### src/rtl/seg_scan_capture.sv
// Receive-side monitor for an 8-digit multiplexed 7-segment scan: reconstructs digit codes into a frame.
// Optional macro SEG_HEX_DECODE_EN adds A..F glyph decoding.
module seg_scan_capture #(
    parameter int SETTLE  = 8,
    parameter int TIMEOUT = 2000000
) (
    input  logic        clk,
    input  logic        rst_n,
    input  logic [7:0]  scan,
    input  logic [6:0]  seg,
    input  logic        dp,
    output logic [31:0] digits,
    output logic [7:0]  blank_mask,
    output logic [7:0]  dp_mask,
    output logic        frame_valid,
    output logic        glyph_err,
    output logic        scan_err,
    output logic        stale
);
    localparam int CW = (SETTLE > 1) ? $clog2(SETTLE) : 1;
    localparam int TW = $clog2(TIMEOUT + 1);

    typedef enum logic [1:0] {IDLE, SETTLING, CAPTURE, HOLD} state_t;

    // {code[3:0], blank, err}
    function automatic logic [5:0] decode(input logic [6:0] s);
        logic [5:0] r;
        r = {4'hF, 1'b0, 1'b1};
        case (s)
            7'b1000000: r = {4'h0, 2'b00};
            7'b1111001: r = {4'h1, 2'b00};
            7'b0100100: r = {4'h2, 2'b00};
            7'b0110000: r = {4'h3, 2'b00};
            7'b0011001: r = {4'h4, 2'b00};
            7'b0010010: r = {4'h5, 2'b00};
            7'b0000010: r = {4'h6, 2'b00};
            7'b1111000,
            7'b1011000: r = {4'h7, 2'b00};
            7'b0000000: r = {4'h8, 2'b00};
            7'b0010000: r = {4'h9, 2'b00};
            7'b1111111: r = {4'h0, 2'b10};
`ifdef SEG_HEX_DECODE_EN
            7'b0001000: r = {4'hA, 2'b00};
            7'b0000011: r = {4'hB, 2'b00};
            7'b1000110: r = {4'hC, 2'b00};
            7'b0100001: r = {4'hD, 2'b00};
            7'b0000110: r = {4'hE, 2'b00};
            7'b0001110: r = {4'hF, 2'b00};
`else
`endif
            default:    r = {4'hF, 1'b0, 1'b1};
        endcase
        return r;
    endfunction

    logic [15:0]   sync1, sync2, prev;
    logic [7:0]    cur_scan;
    logic          changed, any_low, one_low;
    state_t        state, state_nxt;
    logic [CW-1:0] cnt;
    logic          cnt_clr, cnt_inc, do_cap, scan_err_set;
    logic [TW-1:0] timer;
    logic [7:0]    seen, cap_bit, seen_nxt;
    logic [5:0]    dec;

    // prev trails sync2 by one cycle; in CAPTURE it holds the settled pattern.
    always_ff @(posedge clk or negedge rst_n) begin
        if (!rst_n) begin
            sync1 <= '1;
            sync2 <= '1;
            prev  <= '1;
        end else begin
            sync1 <= {scan, seg, dp};
            sync2 <= sync1;
            prev  <= sync2;
        end
    end

    assign cur_scan = sync2[15:8];
    assign changed  = (sync2 != prev);
    assign any_low  = (cur_scan != 8'hFF);
    assign one_low  = $onehot(~cur_scan);
    assign cap_bit  = ~prev[15:8];
    assign seen_nxt = seen | cap_bit;
    assign dec      = decode(prev[7:1]);

    always_ff @(posedge clk or negedge rst_n) begin
        if (!rst_n) begin
            state <= IDLE;
            cnt   <= '0;
        end else begin
            state <= state_nxt;
            if (cnt_clr)      cnt <= '0;
            else if (cnt_inc) cnt <= cnt + 1'b1;
        end
    end

    always_comb begin
        state_nxt    = state;
        cnt_clr      = 1'b0;
        cnt_inc      = 1'b0;
        do_cap       = 1'b0;
        scan_err_set = 1'b0;
        case (state)
            IDLE: begin
                if (!changed && any_low) begin
                    state_nxt = SETTLING;
                    cnt_clr   = 1'b1;
                end
            end
            SETTLING: begin
                if (changed) begin
                    state_nxt = any_low ? SETTLING : IDLE;
                    cnt_clr   = 1'b1;
                end else if (cnt == CW'(SETTLE - 1)) begin
                    // several anodes low and stable: flag once, then wait for movement
                    if (one_low) state_nxt = CAPTURE;
                    else begin
                        state_nxt    = HOLD;
                        scan_err_set = 1'b1;
                    end
                end else begin
                    cnt_inc = 1'b1;
                end
            end
            CAPTURE: begin
                do_cap    = 1'b1;
                state_nxt = changed ? IDLE : HOLD;
            end
            HOLD: begin
                if (changed) state_nxt = IDLE;
            end
            default: state_nxt = IDLE;
        endcase
    end

    always_ff @(posedge clk or negedge rst_n) begin
        if (!rst_n) begin
            digits      <= '0;
            blank_mask  <= 8'hFF;
            dp_mask     <= '0;
            frame_valid <= 1'b0;
            glyph_err   <= 1'b0;
            scan_err    <= 1'b0;
            stale       <= 1'b0;
            seen        <= '0;
            timer       <= '0;
        end else begin
            frame_valid <= 1'b0;
            glyph_err   <= 1'b0;
            scan_err    <= scan_err_set;
            if (do_cap) begin
                for (int i = 0; i < 8; i++) begin
                    if (cap_bit[i]) begin
                        digits[4*i +: 4] <= dec[5:2];
                        blank_mask[i]    <= dec[1];
                        dp_mask[i]       <= ~prev[0];
                    end
                end
                glyph_err <= dec[0];
                timer     <= '0;
                stale     <= 1'b0;
                if (seen_nxt == 8'hFF) begin
                    frame_valid <= 1'b1;
                    seen        <= '0;
                end else begin
                    seen <= seen_nxt;
                end
            end else if (timer != TW'(TIMEOUT)) begin
                timer <= timer + 1'b1;
                // partial frame is discarded once the scan goes quiet
                if (timer == TW'(TIMEOUT - 1)) begin
                    stale <= 1'b1;
                    seen  <= '0;
                end
            end
        end
    end
endmodule

### config.mk
export PLATFORM = ihp-sg13g2
export DESIGN_NAME = seg_scan_capture
export DESIGN_NICKNAME = d
export VERILOG_FILES = /design/src/rtl/seg_scan_capture.sv
export SDC_FILE = /design/constraint.sdc
export NUM_CORES = 1
export LEC_CHECK = 0
export ABC_AREA = 1
export ABC_CLOCK_PERIOD_IN_PS = 2900
export BUFFER_PORTS_ARGS = -buffer_cell sg13g2_buf_2
export CORE_MARGIN = 17
export CORE_UTILIZATION = 55
export CTS_BUF_LIST = sg13g2_buf_8
export CTS_CLUSTER_DIAMETER = 50
export DETAILED_ROUTE_END_ITERATION = 12
export PLACE_DENSITY = 0.84
export SLEW_MARGIN = 20
export SYNTH_ARGS = -nofsm -noshare
export SYNTH_HDL_FRONTEND = slang
export SYNTH_SLANG_ARGS = --single-unit
### constraint.sdc
create_clock -name clk -period 2.9 [get_ports clk]
set_input_delay 0.29 -clock clk [delete_from_list [all_inputs] [get_ports clk]]
set_output_delay 0.29 -clock clk [all_outputs]
set_load 0.005 [all_outputs]
==> impl_metrics.tcl, run 1 <==
set metrics [dict create \
    syn_nets 561 \
    ys_types 25 \
    hold_ws_ps 100 \
    synthXorXnorAreaFrac 0.0203 \
    synth_area_mm2 0.0100 \
    crit_family "simple AND/OR/NAND/NOR gates" \
    reg2reg_setup_slack_ps 1130 \
    core_mm2 0.0178 \
    cp.depth 9 \
    maxCapViolCount 0 \
    gr-total-overflow 0 \
    ant_nets 0 \
    synth_seq_area_share 0.657 \
    ir_drop_mv 5.25 \
    n_fill_cell 790 \
    vias 4099 \
    wl_per_cell_um 24.4 \
    cts_tree "done" \
    grt_max_degree 17 \
    start_util 0.562 \
    rr_worst_depth 9 \
    viasPerCell 5.97 \
    status "finished with violations" \
    synth-compound-area-share 0.0405 \
    slowest_stage "nand4_1" \
    drv_slew 0 \
    max_freq_mhz 564 \
    final.period_utilization 0.611 \
    maxUsedRoutingLayer "Metal5" \
    crit_top_cell "nand2_1" \
    yosysMostFrequentCell "dfrbpq_1" \
    drt_wl_total_um 16800 \
    synthCells 543 \
    end_kind "flop" \
    path_cells "nand2_1, nor3_1, nand3_1, o21ai_1, nand2_1, nand4_1, nand4_1, nand2_1, nand2_1" \
    reg2reg_to "digits[24]" \
    antenna_found_initial 0 \
    clock-skew-final_ps 12.2 \
    dieArea_mm2 0.0285 \
    crit_required_ps 3070 \
    ys_ff_latch 134 \
    syn2layout_area_growth_pct 19.6 \
    synthTopCellsByArea "dfrbpq_1 (66%), nand2_1 (6.6%), nor2_1 (5.2%)" \
    synth_comb_area_leader "simple AND/OR/NAND/NOR gates" \
    drive_gt1_frac 0.186 \
    die_y_um 169 \
    postCtsSetupBuffers 0 \
    timing_hold_violations_final 0 \
    clk_pin_slew_ps 20 \
    first_pass_iters 4 \
    synth_top_area_share 0.657 \
    route.metal3.wl_um 7290 \
    critPathArrivalTime_ps 1940 \
    slowest_delay_ps 480 \
    rows 35 \
    dpl.hpwl_um 12200 \
    nWellTaps 0 \
    num_io_pins 70 \
    grt_setup_unrepaired "false" \
    synth_area_leader_cell "dfrbpq_1" \
    synth_area_per_cell_um2 18.4 \
    routabilityCongestion 0.479 \
    grt_usage 0.0824 \
    clockBufferDepth 3 \
    p_per_area_mw_per_mm2 489 \
    drv_fanout 1 \
    critPathLaunch "prev[1]" \
    period_needed_ps 1770 \
    grt_pass1_vias 4194 \
    clockRootBuffer "buf_8" \
    numCtsBuffers 49 \
    diodes 0 \
    worst_pin_slew_ps 553 \
    first_iter_violations 211 \
    synth_commonest_cells "dfrbpq_1 (134), nand2_1 (91), inv_1 (77), nor2_1 (72), nor3_1 (34)" \
    fp.dieW_um 169 \
    cp-endpoint "digits[24]" \
    violations "max-fanout violations" \
    tns_ps 0 \
    cts-resized-gates 0 \
    synthMuxAreaShare 0.0290 \
    path_max_fanout 8 \
    path_buf_inv 0 \
    start_kind "flop" \
    ctsHoldBuffers 0 \
    cts.sinks 134 \
    synthFlopType "dfrbpq_1" \
    wl_metal2_um 8980 \
    grt_pass1_wl_um 27200 \
    yosys.area_share.simple 0.204 \
    setup_viol 0 \
    ys_warn_count 1 \
    htree_levels 5 \
    dr_wl_metal4_um 492 \
    slew_headroom 0.779 \
    drcViolationCount 0 \
    clk_latency_ps 300 \
    fin_nets 701 \
    worstReg2RegStart "prev[1]" \
    port_buffers 69 \
    criticalPathCategory "flop to flop" \
    hold_path_class "input pin to flop" \
    leakagePower_nw 453 \
]
[kinds of logic after synthesis]
group	after synthesis
buffers and inverters	88
XOR/XNOR	14
flip-flops	134
AND/OR/NAND/NOR	247
multiplexers	16
AO/OA/AOI/OAI	44
[cell usage in the layout, fill, tap and decap left out, types with 3 or more instances in the layout]
cell	count
a21oi_1	33
a22oi_1	3
buf_1	31
buf_2	69
buf_8	49
dfrbpq_1	134
inv_1	83
mux2_1	16
nand2_1	91
nand2b_1	3
nand3_1	12
nand4_1	11
nor2_1	72
nor2b_1	4
nor2b_2	3
nor3_1	34
nor3_2	4
nor4_1	4
o21ai_1	8
xnor2_1	4
xor2_1	10
[area by class of cell]
cell class | count | area [µm²] | share of cell area
sequential | 134 | 6560 | 0.549
inverter | 77 | 419 | 0.0350
timing repair buffer | 100 | 851 | 0.0712
clock inverter | 6 | 32.7 | 0.00273
clock buffer | 49 | 1160 | 0.0966
multi-input combinational | 321 | 2940 | 0.245
[how the worst min path moves through the flow]
stage / from / end / depth (start not counted) / slack [ps]
final: seg[5] / sync1[6] / 2 / 100
after global routing: seg[1] / sync1[2] / 2 / 70
after CTS: seg[0] / sync1[1] / 2 / 80
after detailed placement: sync1[6] / sync2[6] / 0 / 180
after global placement: sync1[11] / sync2[11] / 0 / 180
after floorplan: sync1[0] / sync2[0] / 0 / 180
[per-layer routing]
metal | vias up | GRT usage
Metal5 | - | 0
Metal4 | 2 | 0.00176
Metal3 | 88 | 0.128
Metal2 | 1869 | 0.209
Metal1 | 2140 | -
[report_power, final]
part	internal [W]	switching (W)
combinational	0.000381	0.000422
clock	0.00124	0.000581
sequential	0.00305	0.000173
[flip-flops by register name (all words and copies together), names as in the netlist]
name,flops
sync1,16
stale,1
dp_mask,8
scan_err,1
timer,21
glyph_err,1
frame_valid,1
prev,16
blank_mask,8
state,2
seen,8
sync2,16
digits,32
cnt,3
[stage by stage]
stage	instance area (µm²)	power (W)	setup WS (ps)	cells	utilization
CTS	12000	0.00586	1160	687	0.673
global placement	10800	0.00397	1380	632	0.606
floorplan	10000	0.00360	1560	543	-
finish	12000	0.00584	1130	687	0.673
detailed placement	10800	0.00403	1200	632	0.606
global route	12000	0.00607	939	687	0.673
No activity file was read; power rests on OpenSTA's default activity.
==> run 2, diff against run 1 <==
- ABC_AREA: 1 -> 0
- ABC_CLOCK_PERIOD_IN_PS: 2900 -> 1860
- clock period: 2.9 -> 1.86 ns (I/O delays scaled with it)
==> run 2 against run 1 <==
- the run still ends with max-fanout violations unresolved
- first-iteration DRC count up 9.0%
- critical path depth fell by 2
- flip-flop and latch count unchanged
- synthesized area rose by 3.1%
==> impl_metrics.tcl, run 2 <==
set metrics [dict create \
    status "finished with violations" \
    violations "max-fanout violations" \
    rr_worst_depth 7 \
    period_needed_ps 1590 \
    top_regs "digits: 32 flops, timer: 21 flops" \
    synthMuxAreaShare 0.0440 \
    ctsHoldBuffers 16 \
    synthCells 489 \
    hold_path_class "input pin to async pin" \
    drv_slew 0 \
    drcViolationCount 0 \
    yosysMostFrequentCell "dfrbpq_1" \
    yosys.area_share.simple 0.138 \
    viasPerCell 6.07 \
    crit_required_ps 2020 \
    synth_area_mm2 0.0103 \
    finalWorstSetupSlack_ps 274 \
    antenna_found_initial 0 \
    cts.sinks 134 \
    final_common_cell "dfrbpq_1" \
    syn2layout_area_growth_pct 18.5 \
    synth_top_area_share 0.637 \
    hold_ws_ps 149 \
    clk_pin_slew_ps 20 \
    num_io_pins 70 \
    setup_viol 0 \
    diodes 0 \
    synth-compound-area-share 0.0603 \
    start_util 0.572 \
    grt_max_degree 17 \
    ant_nets 0 \
    ys_ff_latch 134 \
    grt_pass1_vias 4019 \
    criticalPathCategory "flop to flop" \
    end_kind "flop" \
    nWellTaps 0 \
    vias 3894 \
    synth_area_per_cell_um2 21.1 \
    grt_usage 0.0778 \
    core_mm2 0.0180 \
    critPathArrivalTime_ps 1750 \
    clockRootBuffer "buf_8" \
    tns_ps 0 \
    most-common-layout-cells "dfrbpq_1 (134), buf_2 (71), nor2_1 (52), buf_8 (49), inv_1 (41)" \
    synth_comb_area_leader "simple AND/OR/NAND/NOR gates" \
    reg2reg_to "cnt[0]" \
    drv_fanout 1 \
    place_area_mm2 0.0108 \
    place_ws_ps 334 \
    final.period_utilization 0.853 \
    rows 35 \
    timing_hold_violations_final 0 \
    cts_tree "done" \
    postCtsSetupBuffers 0 \
    synth_area_leader_cell "dfrbpq_1" \
    p_per_area_mw_per_mm2 570 \
    htree_levels 5 \
    fp.dieW_um 171 \
    first_pass_iters 4 \
    reg2reg_setup_slack_ps 270 \
    fin_nets 655 \
    drt_wl_total_um 16400 \
    ys_types 35 \
    worstReg2RegStart "prev[1]" \
    start_kind "flop" \
    ys_warn_count 1 \
    slew_headroom 0.792 \
    routabilityCongestion 0.480 \
    leakagePower_nw 464 \
    ir_drop_mv 4.44 \
    syn_nets 507 \
    die_y_um 171 \
    grt_setup_unrepaired "false" \
    worst_pin_slew_ps 521 \
    wl_per_cell_um 25.6 \
    grt_pass1_wl_um 26500 \
    maxCapViolCount 0 \
    synthTopCellsByArea "dfrbpq_1 (64%), mux2_1 (4.4%), xor2_1 (4.4%)" \
    cts-resized-gates 0 \
    numCtsBuffers 49 \
    synthFlopType "dfrbpq_1" \
    regMostFlops "digits" \
    design_area_mm2 0.0122 \
    clock-skew-final_ps 5.58 \
    max_freq_mhz 630 \
    first_iter_violations 230 \
    port_buffers 69 \
    clockBufferDepth 3 \
    largest_register_ff_count 32 \
    dieArea_mm2 0.0292 \
    synth_seq_area_share 0.637 \
    drive_gt1_frac 0.200 \
    synth_commonest_cells "dfrbpq_1 (134), nor2_1 (52), inv_1 (35), nand2_1 (33)" \
    dpl.hpwl_um 11400 \
    synthXorXnorAreaFrac 0.0563 \
    gr-total-overflow 0 \
    clk_latency_ps 290 \
    path_max_fanout 8 \
    total_power_w 0.00696 \
]
[run 2: cell types whose count changed after synthesis, sizes merged, moves of 19 or more]
cell	previous run	this run
buf	11	30
inv	77	35
nand2	93	33
nor2	72	53
nor3	38	7
o21ai	8	31
xor2	10	31
[run 2: how the worst max path moves through the flow]
stage | startpoint | endpoint | slack [ps]
floorplan | timer[0] | timer[18] | 570
global placement | prev[1] | cnt[1] | 430
detailed placement | prev[1] | cnt[0] | 330
CTS | prev[1] | cnt[0] | 310
global route | prev[1] | cnt[0] | 140
finish | prev[1] | cnt[0] | 270
[run 2: layout make-up]
cell class | instances | area (µm²)
fillers | 768 | 5820
clock buffers | 49 | 1160
flip-flops and latches | 134 | 6560
multi-input cells | 290 | 3080
inverters | 35 | 191
clock inverters | 6 | 32.7
repair buffers | 127 | 1200
[run 2: stage by stage]
stage / instances / utilization
after CTS: 641 / 0.677
after global placement: 570 / 0.597
after floorplan: 489 / -
after global routing: 641 / 0.677
after detailed placement: 570 / 0.597
final: 641 / 0.677
[run 2: kinds of logic after synthesis]
logic type,after synthesis
flip-flops,134
buffers and inverters,65
AND/OR/NAND/NOR,160
multiplexers,25
AO/OA/AOI/OAI,65
XOR/XNOR,40
[run 2: worst max-delay path, cell delays in order (launching register included)]
cell and delay, ps:
dfrbpq_1 220, xor2_1 130, nor4_1 230, nand4_1 440, buf_1 180, nand2b_1 120, o21ai_1 60, a22oi_1 80
[run 2: per-layer routing]
layer,vias to the layer above,wire length [µm],GRT usage,part of all wire
Metal5,-,0,0,0
Metal4,0,654,0.00514,0.040
Metal3,113,6840,0.114,0.42
Metal2,1747,8890,0.202,0.54
Metal1,2034,-,-,-
[run 2: report_power, final]
part | total [W] | switching (W) | internal (W)
clock network | 0.00286 | 0.000931 | 0.00193
logic | 0.000151 | 0.0000830 | 0.0000684
registers | 0.00394 | 0.0000300 | 0.00391
==> run 3, diff against run 2 <==
- CORE_UTILIZATION: 55 -> 35
- PLACE_DENSITY: 0.84 -> 0.59
==> run 3 against run 2 <==
- the run still ends with max-fanout violations unresolved
- cell count rose by 0.16%
- critical path depth fell by 1
- register-to-register slack improved by 60 ps
- first-iteration DRC count fell by 40%
- clock power barely moved
- clock skew rose by 1.6 ps
- global-route usage fell by 2.4 points
- setup slack improved by 58 ps
- die area rose by 45%
- flip-flop and latch count did not move
- utilization fell by 25 points
- sequential share of layout area fell by 0.088 points
- largest cell class unchanged
- highest routed layer unchanged
==> impl_metrics.tcl, run 3 (synthesized netlist as in run 2, its figures left out) <==
set metrics [dict create \
    first_pass_iters 4 \
    routabilityCongestion 0.487 \
    cts_tree "done" \
    fin_nets 656 \
    layoutNonFillerInstCount 642 \
    hold_path_class "input pin to async pin" \
    gr-total-overflow 0 \
    top_regs "digits: 32 flops, timer: 21 flops" \
    syn2layout_area_growth_pct 18.7 \
    crit_required_ps 2030 \
    ant_nets 0 \
    worst_pin_slew_ps 459 \
    path_max_fanout 6 \
    clk_pin_slew_ps 20 \
    grt_pass1_wl_um 26300 \
    violations "max-fanout violations" \
    nWellTaps 0 \
    slew_headroom 0.817 \
    numCtsBuffers 49 \
    drt_wl_total_um 16400 \
    clockRootBuffer "buf_8" \
    first_iter_violations 137 \
    fp.dieW_um 206 \
    setup_viol 0 \
    num_io_pins 70 \
    clock-skew-final_ps 7.13 \
    dieArea_mm2 0.0423 \
    clockBufferDepth 3 \
    diodes 0 \
    end_kind "flop" \
    antenna_found_initial 0 \
    grt_usage 0.0536 \
    cts-resized-gates 0 \
    p_per_area_mw_per_mm2 567 \
    cts.sinks 134 \
    grt_pass1_vias 4028 \
    period_needed_ps 1530 \
    rows 44 \
    regMostFlops "digits" \
    wl_per_cell_um 25.5 \
    criticalPathCategory "flop to flop" \
    tns_ps 0 \
    drive_gt1_frac 0.198 \
    htree_levels 5 \
    leakagePower_nw 1100 \
    design_area_mm2 0.0122 \
    drv_fanout 1 \
    viasPerCell 5.79 \
    drv_slew 0 \
    dpl.hpwl_um 12200 \
    place_inst 571 \
    port_buffers 69 \
    status "finished with violations" \
    max_freq_mhz 654 \
    most-common-layout-cells "dfrbpq_1 (134), buf_2 (69), nor2_1 (52), buf_8 (50), buf_1 (42)" \
    drcViolationCount 0 \
    vias 3720 \
    start_util 0.362 \
    final.period_utilization 0.822 \
    final_common_cell "dfrbpq_1" \
    finalWorstSetupSlack_ps 332 \
    timing_hold_violations_final 0 \
    clk_latency_ps 300 \
    core_mm2 0.0285 \
    critPathArrivalTime_ps 1700 \
    die_y_um 206 \
    start_kind "flop" \
    ir_drop_mv 7.37 \
    grt_max_degree 17 \
    place_area_mm2 0.0108 \
    n_fill_cell 1677 \
    largest_register_ff_count 32 \
    grt_setup_unrepaired "false" \
    maxCapViolCount 0 \
    place_ws_ps 345 \
]
-- run 3: changes by cell type in the layout (fill, tap and decap cells not counted) --
| cell | change |
|---|---|
| buf_2 | -2 |
| buf_8 | +1 |
| buf_1 | +2 |
-- run 3: path summary, 6_finish.rpt --
kind,from,end,slack [ps],cells after the start
worst max-delay path,timer[0],timer[18],330,6
worst min-delay path,rst_n,timer[10],130,1
worst max register to register,timer[0],timer[18],330,6
worst min register to register,sync1[10],sync2[10],190,0
max in group asynchronous,rst_n,sync2[15],1120,4
min in group clk,sync1[10],sync2[10],190,0
-- run 3: critical path: stages, from the launching register on --
cell and delay (ps):
dfrbpq_1 230, and4_1 210, nand4_1 320, nor3_2 260, nand4_1 190, xor2_1 130
nor2_1 60
-- run 3: per-layer routing --
metal | vias up | wire length (µm) | global-route usage
Metal1 | 2034 | - | -
Metal2 | 1647 | 8710 | 0.131
Metal3 | 39 | 7490 | 0.0881
Metal4 | 0 | 163 | 0
Metal5 | - | 0 | 0
-- run 3: stage by stage --
stage	power, W	hold slack (ps)	utilization
6_report	0.00694	135	0.429
5_1_grt	0.00713	136	0.429
4_1_cts	0.00698	127	0.429
3_5_place_dp	0.00410	184	0.378
3_3_place_gp	0.00410	184	0.378
2_1_floorplan	0.00403	184	-
-- run 3: report_power, final --
| group | internal [W] | switching, W | total [W] |
|---|---|---|---|
| logic | 0.0000679 | 0.0000815 | 0.000149 |
| registers | 0.00391 | 0.0000298 | 0.00394 |
| clock network | 0.00193 | 0.000916 | 0.00285 |
| total | 0.00591 | 0.00103 | 0.00694 |
-- run 3: layout make-up --
| class | instances | area (µm²) | share of cell area |
|---|---|---|---|
| clock buffers | 49 | 1160 | 0.0945 |
| multi-input cells | 290 | 3080 | 0.251 |
| clock inverters | 6 | 32.7 | 0.00267 |
| flip-flops and latches | 134 | 6560 | 0.537 |
| repair buffers | 128 | 1220 | 0.0994 |
| inverters | 35 | 191 | 0.0156 |
-- run 3: timing repair --
item | 4_1_cts | 5_1_grt
setup endpoints to repair | 0 | 0
endpoints found under the hold margin | 16 | 0
hold buffers | 16 | 0
setup buffers | 0 | 0
